--- src/rtl/dm_arb_pkg.sv ---
// Shared types and limits for the data-memory port arbiter.
package dm_arb_pkg;

  localparam int unsigned MAX_RD_LATENCY = 3;

  typedef enum logic {ARB_IDLE, ARB_SERVE_P1} arb_state_t;

  typedef enum logic [1:0] {OWN_NONE, OWN_P0, OWN_P1, OWN_BOTH} rd_owner_t;

  function automatic logic owns_p0(input rd_owner_t own);
    return (own == OWN_P0) || (own == OWN_BOTH);
  endfunction

  function automatic logic owns_p1(input rd_owner_t own);
    return (own == OWN_P1) || (own == OWN_BOTH);
  endfunction

endpackage

--- src/rtl/dm_arb_tag_pipe.sv ---
// Read-owner delay line: one stage per cycle of memory read latency.
module dm_arb_tag_pipe
  import dm_arb_pkg::*;
#(
  parameter int unsigned RD_LATENCY = 1
) (
  input  logic      clk,
  input  logic      rst,
  input  rd_owner_t owner_i,
  output rd_owner_t owner_o
);

  rd_owner_t stage_q [RD_LATENCY];

  always_ff @(posedge clk or posedge rst) begin
    if (rst) begin
      for (int unsigned i = 0; i < RD_LATENCY; i++) stage_q[i] <= OWN_NONE;
    end else begin
      stage_q[0] <= owner_i;
      for (int unsigned i = 1; i < RD_LATENCY; i++) stage_q[i] <= stage_q[i-1];
    end
  end

  assign owner_o = stage_q[RD_LATENCY-1];

endmodule

--- src/rtl/dm_port_arbiter.sv ---
// Serialises the two pipelines' data-memory ports onto one single-port memory.
// Optional build macro DM_ARB_READ_MERGE_EN merges same-address dual loads.
module dm_port_arbiter
  import dm_arb_pkg::*;
#(
  parameter int unsigned ADDR_W     = 9,
  parameter int unsigned DATA_W     = 16,
  parameter int unsigned RD_LATENCY = 1
) (
  input  logic              clk,
  input  logic              rst,
  input  logic              p0_req,
  input  logic              p0_write,
  input  logic [ADDR_W-1:0] p0_addr,
  input  logic [DATA_W-1:0] p0_wdata,
  output logic              p0_rvalid,
  output logic [DATA_W-1:0] p0_rdata,
  input  logic              p1_req,
  input  logic              p1_write,
  input  logic [ADDR_W-1:0] p1_addr,
  input  logic [DATA_W-1:0] p1_wdata,
  output logic              p1_rvalid,
  output logic [DATA_W-1:0] p1_rdata,
  input  logic              flush_p1,
  output logic              stall,
  output logic [ADDR_W-1:0] mem_addr,
  output logic [DATA_W-1:0] mem_wdata,
  output logic              mem_write,
  input  logic [DATA_W-1:0] mem_rdata
);

  arb_state_t        state_q, state_d;
  rd_owner_t         issue_own, ret_own;
  logic [DATA_W-1:0] p0_rdata_q, p1_rdata_q;

  always_ff @(posedge clk or posedge rst) begin
    if (rst) state_q <= ARB_IDLE;
    else     state_q <= state_d;
  end

  // Reset gates every strobe combinationally so nothing reaches memory while rst is high.
  always_comb begin
    state_d   = state_q;
    stall     = 1'b0;
    mem_addr  = '0;
    mem_wdata = '0;
    mem_write = 1'b0;
    issue_own = OWN_NONE;
    if (!rst) begin
      case (state_q)
        ARB_IDLE: begin
          if (p0_req) begin
            mem_addr  = p0_addr;
            mem_wdata = p0_wdata;
            mem_write = p0_write;
            issue_own = p0_write ? OWN_NONE : OWN_P0;
            if (p1_req) begin
`ifdef DM_ARB_READ_MERGE_EN
              if (!p0_write && !p1_write && (p0_addr == p1_addr)) begin
                issue_own = OWN_BOTH;
              end else begin
                stall   = 1'b1;
                state_d = ARB_SERVE_P1;
              end
`else
              stall   = 1'b1;
              state_d = ARB_SERVE_P1;
`endif
            end
          end else if (p1_req) begin
            mem_addr  = p1_addr;
            mem_wdata = p1_wdata;
            mem_write = p1_write;
            issue_own = p1_write ? OWN_NONE : OWN_P1;
          end
        end
        ARB_SERVE_P1: begin
          state_d = ARB_IDLE;
          if (!flush_p1 && p1_req) begin
            mem_addr  = p1_addr;
            mem_wdata = p1_wdata;
            mem_write = p1_write;
            issue_own = p1_write ? OWN_NONE : OWN_P1;
          end
        end
        default: state_d = ARB_IDLE;
      endcase
    end
  end

  dm_arb_tag_pipe #(
    .RD_LATENCY(RD_LATENCY)
  ) u_tag_pipe (
    .clk    (clk),
    .rst    (rst),
    .owner_i(issue_own),
    .owner_o(ret_own)
  );

  assign p0_rvalid = owns_p0(ret_own);
  assign p1_rvalid = owns_p1(ret_own);

  always_ff @(posedge clk or posedge rst) begin
    if (rst) begin
      p0_rdata_q <= '0;
      p1_rdata_q <= '0;
    end else begin
      if (p0_rvalid) p0_rdata_q <= mem_rdata;
      if (p1_rvalid) p1_rdata_q <= mem_rdata;
    end
  end

  // Fresh data bypasses the holding register in the return cycle.
  assign p0_rdata = p0_rvalid ? mem_rdata : p0_rdata_q;
  assign p1_rdata = p1_rvalid ? mem_rdata : p1_rdata_q;

endmodule
--- config.mk ---
export PLATFORM = ihp-sg13g2
export DESIGN_NAME = dm_port_arbiter
export DESIGN_NICKNAME = d
export VERILOG_FILES = /design/src/rtl/dm_arb_pkg.sv /design/src/rtl/dm_arb_tag_pipe.sv /design/src/rtl/dm_port_arbiter.sv
export SDC_FILE = /design/constraint.sdc
export NUM_CORES = 1
export LEC_CHECK = 0
export BUFFER_PORTS_ARGS = -buffer_cell sg13g2_buf_2
export CORE_ASPECT_RATIO = 1.25
export CORE_MARGIN = 24
export CORE_UTILIZATION = 45
export CTS_BUF_LIST = sg13g2_buf_4
export DETAILED_ROUTE_END_ITERATION = 10
export PLACE_DENSITY = 0.78
export REMOVE_ABC_BUFFERS = 1
export SYNTH_ARGS = -nofsm -noshare
export SYNTH_HDL_FRONTEND = slang
export SYNTH_SLANG_ARGS = --single-unit
--- constraint.sdc ---
create_clock -name clk -period 1.6 [get_ports clk]
set_input_delay 0.24 -clock clk [delete_from_list [all_inputs] [get_ports clk]]
set_output_delay 0.24 -clock clk [all_outputs]
set_load 0.05 [all_outputs]
==> results by stage, run 1 <==
Timing:
- In the finished design, the share of the clock period the worst path needs comes to 90.3%.
- The number of pins with negative max-slew slack in the final report is 0.
- The transition at the pin with the smallest max-transition slack is 223 ps.
- Setup violations remaining at the end of the flow were counted as 0.
- The number of hold violations in the final report was 0.
- The peak clock frequency supported by timing is around 690 MHz.
- The number of max-fanout violations in the final report is 0.
- Across the routed clock network, the largest skew measured is 3.79 ps.
- The worst hold slack after final layout is 146 ps.
- Counting I/O delays and the setup requirement, the final critical path takes 1450 ps.
- The worst pin sits at a relative slew slack of 91.1%.
- Setup repair after global routing left no endpoint under its margin.

Final layout:
- The final instance area is 5230 sq um.
- The net count of the finished layout is 468.
- The repair_antennas step left the layout with diodes totalling 0.
- The share of cells above drive strength 1 is 37.9%.
- Relative to the synthesized area, the layout overhead comes to 34.7%.
- Excluding fillers, the count of instances in the completed layout stands at 398.
- Leaving out fill and tap cells, the most frequent cells in the layout are 140 x buf_2, 49 x nand2_1, 38 x buf_1.
- The share of the core filled with cells is 64.1%.
- The most common cell after layout, fill and taps aside is buf_2.

Power:
- The combinational share of power is 35.1%.
- Of the total power, the share spent switching nets is 31.4%.
- The cell area power density is 557 nW/um^2.
- Cell internal power was estimated by the tool at 2.00 mW.
- VDD sags by at most 6.74 mV.
- The fraction of power consumed by the clock network is between 10% and 20%.
- Sequential cells burn about half of the power.
- Summed over all nets, the switching power comes to 0.914 mW.
- The overall power of the completed layout is 2.91 mW.
- The standby leakage power is around 220 nW.

Drt:
- The wire length per cell after detailed routing is 27.4 um.
- The post-detailed-route DRC marker count is 0.
- The detailed-routing iteration count for the pre-antenna-repair pass is 4.
- The total via count after detailed routing is ~2200.
- In the routed layout, each cell is associated on average with a via count of 5.41.
- The first routing iteration left 126 violations.
- In this run the remaining antenna-violating nets after routing total 0.
- Wires add up to 10900 um.

Critical path:
- The highest fanout seen on the critical path is 8.
- The worst path required time is roughly 1400 ps.
- STA classifies the critical path endpoint as a primary output.
- STA puts the critical path data arrival time at ~1200 ps.
- The number of cells on the worst reg-to-reg path is 2.
- The category of the critical setup timing path is flip-flop to primary output.
- STA classifies the critical path startpoint as a flip-flop.

GRT:
- The total routing usage reported by global routing is around 7.2%.
- The maximum number of pins on one net before global-route repair is 9.
- The total overflow left after global routing is 0.
- The number of global-route vias before repair came to about 2300.
- The first global-routing pass estimated 16200 um of wire.
- The number of antenna violations at the first check in global routing is 0.

Placement:
- Counting tap cells, the placed design contains a total of around 380 instances.
- The count of input and output buffers is 133.
- The congestion estimate from routability-driven global placement came to roughly 0.63.
- The post-detailed-placement half-perimeter wirelength is 9480 um.
- After detailed placement, the total cell area comes to between 5000 and 6000 sq um.

Run status:
- The flow ran to the end, and the final reports show no timing, DRC or antenna violations.

Clock tree:
- The level count of the clock H-tree is 3.
- The number of buffers inserted by post-CTS setup repair is 0.
- The TritonCTS clock tree is done.
- For this design, the CTS-stage hold fixing added 0 buffers.
- For the worst-skew pair, the clock arrives at the later sink with an insertion delay of 220 ps.
- The clock-pin slew on the worst setup and hold paths is 40 ps.
- Post-CTS repair changed the size of 0 cells.
- The clock tree root buffer cell is buf_4.
- TritonCTS created 9 clock buffers.
- The worst-case clock buffer depth is 2.
- The clock net in this run drives a total of 35 sinks.

Die:
- The horizontal die dimension is roughly 130 um.
- For this configuration, the core starts out at a cell density of 47.6%.
- The die span in y is 152 um.
- The floorplan step defined a die boundary enclosing 19900 sq um.
- The total area inside the core boundary comes to 8160 sq um.
- In this run the core area contains 26 standard-cell rows.
- 134 I/O pins were placed.
- The tapcell count is 0.

Yosys:
- The cell area after synthesis is 3890 sq um.
- The post-synthesis instance total is 227.
- The average instance in the mapped netlist occupies 17.1 sq um.
- After synthesis, the netlist uses 19 different library cells.
- Synthesis inferred 35 register bits.
- For this run, the number of Yosys warnings is 1.
- The fraction of the yosys area taken by sequential cells is between 40% and 50%.

Worst hold path:
- The worst hold path was traced through 2 stages.
- The worst hold path belongs to the class primary input to flip-flop.

Flow run:
- Across the run, the number of max-cap violations was 0.
-- flip-flops by register name (all words and copies together), names as in the netlist --
register and flops:
u_tag_pipe.owner_o 2, p0_rdata_q 16, p1_rdata_q 16, state_q 1
-- critical path, cell delays in order, from the launching register on --
cell and delay (ps):
dfrbpq_1 270, buf_2 170, buf_1 170, buf_1 140
a22oi_1 80, buf_2 160
-- cells by family (layout without fill, tap and decap cells) --
group	after synthesis	in the layout	synth area share, %
simple gates	82	82	17.0
compound gates	54	54	14.2
flops	35	35	44.1
mux	32	32	14.9
buf+inv	24	195	9.81
-- area by class of cell --
cell class,instances,area (sq um)
Timing Repair Buffer,179,1560
Clock buffer,9,131
Clock inverter,5,27.2
Sequential cell,35,1710
Inverter,2,10.9
Fill cell,431,2930
Multi-Input combinational cell,168,1790
-- final timing paths --
kind                       slack (ps)                  start                     to
max in group asynchronous         710                    rst          p0_rdata_q[8]
max                               150                state_q           mem_wdata[4]
max reg2reg                       690  u_tag_pipe.owner_o[1]          p1_rdata_q[7]
min                               150               p0_write  u_tag_pipe.owner_o[0]
min reg2reg                       320          p1_rdata_q[4]          p1_rdata_q[4]
min in group asynchronous         560                    rst          p1_rdata_q[9]
-- power by group through the flow --
stage	combinational (mW)	clock, mW	sequential (mW)
final	1.02	0.409	1.48
after global routing	1.08	0.458	1.49
after CTS	1.03	0.419	1.48
after detailed placement	1.03	0	1.50
after global placement	1.02	0	1.49
after floorplan	0.656	0	1.50
-- Yosys cell counts (all sizes together) --
master	n	area [sq um]
o21ai	26	236
mux2	32	581
inv	2	10.9
and3	1	12.7
nand2	49	356
a21o	1	12.7
nor2b	27	249
nor3	2	18.1
nand2b	1	9.07
dfrbpq	35	1710
a221oi	3	43.5
nor2	2	14.5
a22oi	23	250
buf	22	370
a21oi	1	9.07
-- layer usage --
layer / wire, um / global-route usage [%]
Metal5: 0 / 0
Metal4: 232 / 0
Metal3: 5670 / 13.1
Metal2: 5000 / 16.1
-- per-stage QoR --
step,TNS (ps),setup slack [ps]
after floorplan,-120,-78.8
after detailed placement,0,210
final,0,155
after CTS,0,152
after global routing,0,34.1
after global placement,0,246
No activity file was read; power rests on OpenSTA's default activity.
==> run 2, diff against run 1 <==
--- a/config.mk
+++ b/config.mk
@@ -11,6 +11,7 @@
 export CORE_UTILIZATION = 45
 export CTS_BUF_LIST = sg13g2_buf_4
 export DETAILED_ROUTE_END_ITERATION = 10
+export HOLD_SLACK_MARGIN = 0.15
 export PLACE_DENSITY = 0.78
 export REMOVE_ABC_BUFFERS = 1
 export SYNTH_ARGS = -nofsm -noshare
==> results by stage, run 2 (synthesis gave the netlist of run 1 again) <==
Timing:
- Setup repair after global routing left no endpoint under its margin.
- At the pin with the least slew margin, the transition time is 223 ps.
- The final critical path takes up 90.3% of the cycle.
- The post-route clock skew is 3.81 ps.
- The number of pins with negative max-slew slack in the final report is 0.
- Setup violations remaining at the end of the flow were counted as 0.
- The final worst setup slack is 156 ps.
- The number of max-fanout violations in the final report is 0.
- The peak clock frequency supported by timing is 692 MHz.
- Hold timing on the final database bottoms out at a slack of 160 ps.
- For the final routed database, the setup TNS stands at 0 ps.
- The number of hold violations in the final report is 0.
- Subtracting the final worst setup slack from the clock period gives 1440 ps.
- Measured against its own limit, the worst slew margin works out to 91.1%.

Drt:
- The detailed-route wire length is 10900 um.
- The number of DRC markers after the initial detailed-route iteration is 141.
- Summing over every cut layer, the via total after detailed routing is around 2200.
- Before antenna repair, the detailed router went through 4 iterations.
- The post-detailed-route DRC marker count is 0.
- Dividing the detail-routed via count by the number of cells gives 5.40.
- Once detail routing completed, the nets flagged for antenna violations numbered 0.
- After detailed routing, the average wire length per cell comes to 27.3 um.

Critical path:
- The kind of capture point of the worst setup path is a primary output.
- The critical path is of the flip-flop to primary output type.
- The highest fanout seen on the critical path is 8.
- The worst path required time is about 1400 ps.
- The worst setup slack for register-to-register paths is 690 ps.
- The startpoint class of the critical path is a flip-flop.
- The data arrival at the endpoint of the critical path is 1200 ps.

Die:
- The die area is 19900 sq um.
- For this configuration, the core starts out at a cell density of a little under half.
- The floorplan step set the die width to approximately 130 um.
- The tapcell count is 0.
- 134 I/O pins were placed.
- The area of the core is 8160 sq um.
- In this run the core area contains 26 standard-cell rows.
- The die is 152 um tall.

Final layout:
- The antenna cell count is 0.
- In the final layout, the share of cells above drive strength 1 is a little under two fifths.
- The most common cell after layout, fill and taps aside is buf_2.
- The net count of the finished layout is 469.
- The area added between synthesis and finish is 35.1%.
- The multi-input logic area is 1790 sq um.
- The number of filler instances in the final layout is between 400 and 500.
- In the layout the commonest cells are 140 x buf_2, 49 x nand2_1, 38 x buf_1.
- The final cell count without fillers is about 400.
- The area taken by flip-flops and latches is 1710 sq um.

Placement:
- Counting tap cells, the placed design contains a total of roughly 380 instances.
- The worst slack after detailed placement is roughly 210 ps.
- The count of input and output buffers is 133.
- The routability congestion estimate from global placement is 0.634.
- The post-detailed-placement half-perimeter wirelength is 9480 um.

Clock tree:
- The number of buffers inserted by post-CTS setup repair is 0.
- CTS placed an instance of buf_4 at the clock tree root.
- The worst-case clock buffer depth is 2.
- TritonCTS created 9 clock buffers.
- CTS built an H-tree with a depth of 3.
- The clock-pin slew on the worst setup and hold paths is 40 ps.
- TritonCTS built the clock tree.
- The clock drives 35 sinks.
- The latest clock arrival within the worst-skew pair is about 220 ps.

Power:
- The fraction of power consumed by the clock network is 14.0%.
- For this design the static power due to leakage is approximately 220 nW.
- The share of total power dissipated in combinational logic is 35.1%.
- Across the VDD grid, the largest voltage drop is 6.74 mV.
- The cell area power density is roughly 560 nW/um^2.
- The net switching fraction of the power is 31.4%.
- The net switching power of the design is 0.914 mW.
- The share of total power in sequential cells is approximately 51%.
- The total internal power is 2.00 mW.

Run status:
- The flow ran to the end, and the final reports show no timing, DRC or antenna violations.

GRT:
- The final global-route overflow total is 0.
- The number of antenna violations at the first check in global routing is 0.
- Entering global routing, the biggest net connects 9 pins.
- The total routing usage reported by global routing is under 10%.
- The first-pass GRT wire length is about 16000 um.
- The number of global-route vias before repair is 2327.

Flow run:
- Max-cap violations in this run came to 0.

Worst hold path:
- The class of the tightest hold or removal check is primary input to flip-flop.
-- run 2: cell types whose count changed in the layout (fill, tap and decap cells not counted), sizes merged --
| cell | change |
|---|---|
| dlygate4sd3 | +1 |
-- run 2: worst max-delay path, stage by stage (launching register included) --
cell,delay (ps)
dfrbpq_1,270
buf_2,170
buf_1,170
buf_1,140
a22oi_1,80
buf_2,160
-- run 2: stage by stage --
| stage | util [%] | cell area (sq um) | total power, mW |
|---|---|---|---|
| 5_1_grt | 64.3 | 5250 | 3.03 |
| 2_1_floorplan | - | 3520 | 2.15 |
| 4_1_cts | 64.3 | 5250 | 2.94 |
| 3_3_place_gp | 62.2 | 5080 | 2.50 |
| 6_report | 64.3 | 5250 | 2.91 |
| 3_5_place_dp | 62.2 | 5080 | 2.52 |
-- run 2: path summary, 6_finish.rpt --
path,from,to,cells past startpoint
min,p1_write,u_tag_pipe.owner_o[1],2
max,state_q,mem_wdata[4],5
max in group asynchronous,rst,p0_rdata_q[8],5
max reg2reg,u_tag_pipe.owner_o[1],p1_rdata_q[7],2
min reg2reg,p1_rdata_q[4],p1_rdata_q[4],1
min in group asynchronous,rst,p1_rdata_q[9],3
-- run 2: power by group through the flow --
stage,clock network [mW],logic [mW],registers (mW)
after global routing,0.458,1.08,1.49
final,0.409,1.02,1.48
after global placement,0,1.02,1.49
after CTS,0.419,1.04,1.48
after detailed placement,0,1.03,1.50
after floorplan,0,0.656,1.50
-- run 2: routing by layer --
| layer | vias up | part of all wire, % | global-route usage [%] | wire length (um) |
|---|---|---|---|---|
| Metal1 | 1158 | - | - | - |
| Metal2 | 961 | 46 | 16.2 | 5000 |
| Metal3 | 36 | 52 | 13.1 | 5670 |
| Metal4 | 0 | 2.2 | 0 | 244 |
| Metal5 | - | 0 | 0 | 0 |
-- run 2: area by class of cell --
type                       count  area share, %
multi-input combinational    168           34.1
inverter                       2          0.207
clock inverter                 5          0.518
sequential                    35           32.7
timing repair buffer         180           30.0
clock buffer                   9           2.49
-- run 2: what timing repair did --
action,4_1_cts,5_1_grt
endpoints found under the hold margin,1,0
resized for setup,0,0
hold buffers,1,0
==> run 3, diff against run 2 <==
--- a/config.mk
+++ b/config.mk
@@ -11,6 +11,7 @@
 export CORE_UTILIZATION = 45
 export CTS_BUF_LIST = sg13g2_buf_4
 export DETAILED_ROUTE_END_ITERATION = 10
+export GPL_TIMING_DRIVEN = 0
 export HOLD_SLACK_MARGIN = 0.15
 export PLACE_DENSITY = 0.78
 export REMOVE_ABC_BUFFERS = 1
==> results by stage, run 3 (synthesis gave the netlist of run 1 again) <==
Critical path:
- The delay contributed by the slowest stage of the critical path is 170 ps.
- The reg-to-reg startpoint is u_tag_pipe.owner_o[1].
- For this design, the slowest cell found on the critical path is buf_2.
- Traced cell by cell, the critical path runs through buf_2 > buf_1 > buf_2 > nor2b_1 > buf_1 > buf_2 > nand2_1 > a22oi_1 > buf_2.
- The worst register-to-register path ends at p1_rdata_q[2].
- The startpoint class of the critical path is a primary input.
- The data arrival at the endpoint of the critical path is around 1300 ps.
- The critical path is of the primary input to primary output type.
- In this run the worst path has a maximum fanout of 8.
- The worst register-to-register path has a depth of 3.
- At the worst endpoint, the required time is 1360 ps.
- The worst setup slack for register-to-register paths is around 600 ps.
- The most used cell along the critical path is buf_2.
- STA classifies the critical path endpoint as a primary output.

Power:
- The largest vdd supply drop is 2.51 mV.
- The analysis attributes to cell leakage a power of approximately 220 nW.
- The design draws roughly 2.9 mW.
- In this run the power density over the cells is 561 nW/um^2.

Drt:
- In the routed design, unresolved DRC markers number 0.
- Summed over all layers, the routed wires come to 11200 um.
- In the detailed route, the total length drawn on Metal4 is 208 um.
- Dividing the detail-routed via count by the number of cells gives 5.54.
- The Metal2 wire length is 5130 um.
- After detailed routing, the average wire length per cell comes to 28.8 um.
- For this block, the via count after detailed routing is ~2200.
- Once detail routing completed, the nets flagged for antenna violations numbered 0.
- The first detailed-routing pass took 4 iterations.
- In this run, the number of DRC markers left after iteration 0 of detailed routing was 130.
- The Metal3 routed wirelength is 5910 um.

Final layout:
- The final layout contains 460 nets.
- The library cells used most frequently in the layout, excluding fill and tap cells, are 139 x buf_2, 49 x nand2_1, 35 x dfrbpq_1.
- The number of filler instances in the final layout is 427.
- The area taken by flip-flops and latches is 1710 sq um.
- Once layout is done, the placed cells without fillers occupy a little over 5000 sq um.
- The most common cell after layout, fill and taps aside is buf_2.
- The area added between synthesis and finish is 33.4%.
- 0 antenna diodes ended up in the layout.
- Summing all multi-input logic gate instances after layout gives 1790 sq um.
- Cells with a size suffix above 1 make up 38.5% of the layout.

Timing:
- At the pin with the least slew margin, the transition time is 239 ps.
- The post-route clock skew is 3.81 ps.
- Counting I/O delays and the setup requirement, the final critical path takes around 1500 ps.
- The number of hold violations in the final report is 0.
- Based on the critical path, the design can be clocked at up to 664 MHz.
- The final worst setup slack is roughly 94 ps.
- The worst slew slack as a fraction of its limit is 90.5%.
- Setup violations remaining at the end of the flow were counted as 0.
- The number of pins with negative max-slew slack in the final report is 0.
- Setup repair after global routing left no endpoint under its margin.
- The worst path uses 94.1% of the clock period.
- The number of max-fanout violations in the final report is 0.

Die:
- The region available for standard cell placement spans 8160 sq um.
- The row count is 26.
- The die span in y is between 150 and 200 um.
- The initial core utilization is 47.6%.
- The total I/O pin count is 134.
- The die covers 19900 sq um.
- Measured along the x axis, the die boundary spans between 100 and 150 um.
- The tapcell count is 0.

Worst hold path:
- Along the worst hold path, the cell count comes to 2.
- The hold-critical path endpoint is u_tag_pipe.owner_o[1].
- In this run the worst hold path is classified as primary input to flip-flop.
- The start point of the worst min-delay path is p1_write.

Clock tree:
- The count of clock tree sinks is 35.
- The root buffer cell chosen for the clock tree is buf_4.
- The CTS buffer count is 9.
- The worst-case clock buffer depth is 2.
- The latest clock arrival within the worst-skew pair is 220 ps.
- The level count of the clock H-tree is 3.
- The clock-pin slew on the worst setup and hold paths is approximately 40 ps.
- The number of buffers inserted by post-CTS setup repair is 0.
- TritonCTS built the clock tree.

GRT:
- The number of global-route vias before repair is between 2000 and 2500.
- For this run, the total global-route usage over all layers was measured as ~7.6%.
- The final global-route overflow total is 0.
- The first-pass GRT wire length is between 15000 and 20000 um.
- The maximum number of pins on one net before global-route repair is 9.
- The number of antenna violations at the first check in global routing came to 0.

Placement:
- The placed cell area is 5000 sq um.
- The worst slack after detailed placement is -1.54 ps.
- The routability congestion estimate from global placement is between 0.6 and 0.7.
- The count of input and output buffers is 133.
- After legalization and detailed placement, the total HPWL measured 9610 um.

Flow run:
- The max-capacitance violation count is 0.

Run status:
- The flow ran to the end, and the final reports show no timing, DRC or antenna violations.
-- run 3: cell type report --
cell class | instances | area share [%]
Sequential cell | 35 | 33.1
Clock inverter | 5 | 0.525
Inverter | 2 | 0.210
Clock buffer | 9 | 2.52
Multi-Input combinational cell | 168 | 34.5
Timing Repair Buffer | 171 | 29.1
-- run 3: report_power, final --
group | internal, mW | switching [mW]
combinational | 0.339 | 0.686
sequential | 1.44 | 0.0345
clock | 0.215 | 0.192
total | 2.00 | 0.912
-- run 3: worst max-delay path by stage --
| stage | cells past startpoint | to | from | slack, ps |
|---|---|---|---|---|
| after global placement | 5 | mem_addr[7] | rst | -390 |
| after detailed placement | 9 | mem_addr[3] | rst | -2 |
| after CTS | 9 | mem_wdata[8] | rst | 4 |
| final | 9 | mem_addr[3] | rst | 90 |
| after floorplan | 3 | mem_write | p1_req | -80 |
| after global routing | 9 | mem_addr[1] | rst | 6 |
-- run 3: routing by layer --
metal   GRT usage [%]  vias up  share of wire (%)
Metal2           16.8      975                 46
Metal1              -     1140                  -
Metal5              0        -                  0
Metal4              0        0                1.8
Metal3           13.9       44                 53
-- run 3: what timing repair did --
action                                  in CTS  in global routing
hold endpoints to repair                     1                  0
gates cloned                                 0                  0
hold buffers                                 1                  0
endpoints found under the setup margin       1                 36
gates resized for setup                      1                  7
-- run 3: critical path, delay by kind of cell --
family                 cells  cell delay [ps]
buffers and inverters      6              790
AND/OR/NAND/NOR            2              140
AO/OA/AOI/OAI              1               90
-- run 3: stage by stage --
| stage | TNS, ps | std cells | util, % | hold WS, ps |
|---|---|---|---|---|
| 2_1_floorplan | -120 | 205 | - | 296 |
| 3_3_place_gp | -9570 | 338 | 57.9 | 311 |
| 3_5_place_dp | -1.54 | 376 | 61.2 | 312 |
| 4_1_cts | 0 | 391 | 63.4 | 164 |
| 5_1_grt | 0 | 390 | 63.5 | 151 |
| 6_report | 0 | 390 | 63.5 | 171 |
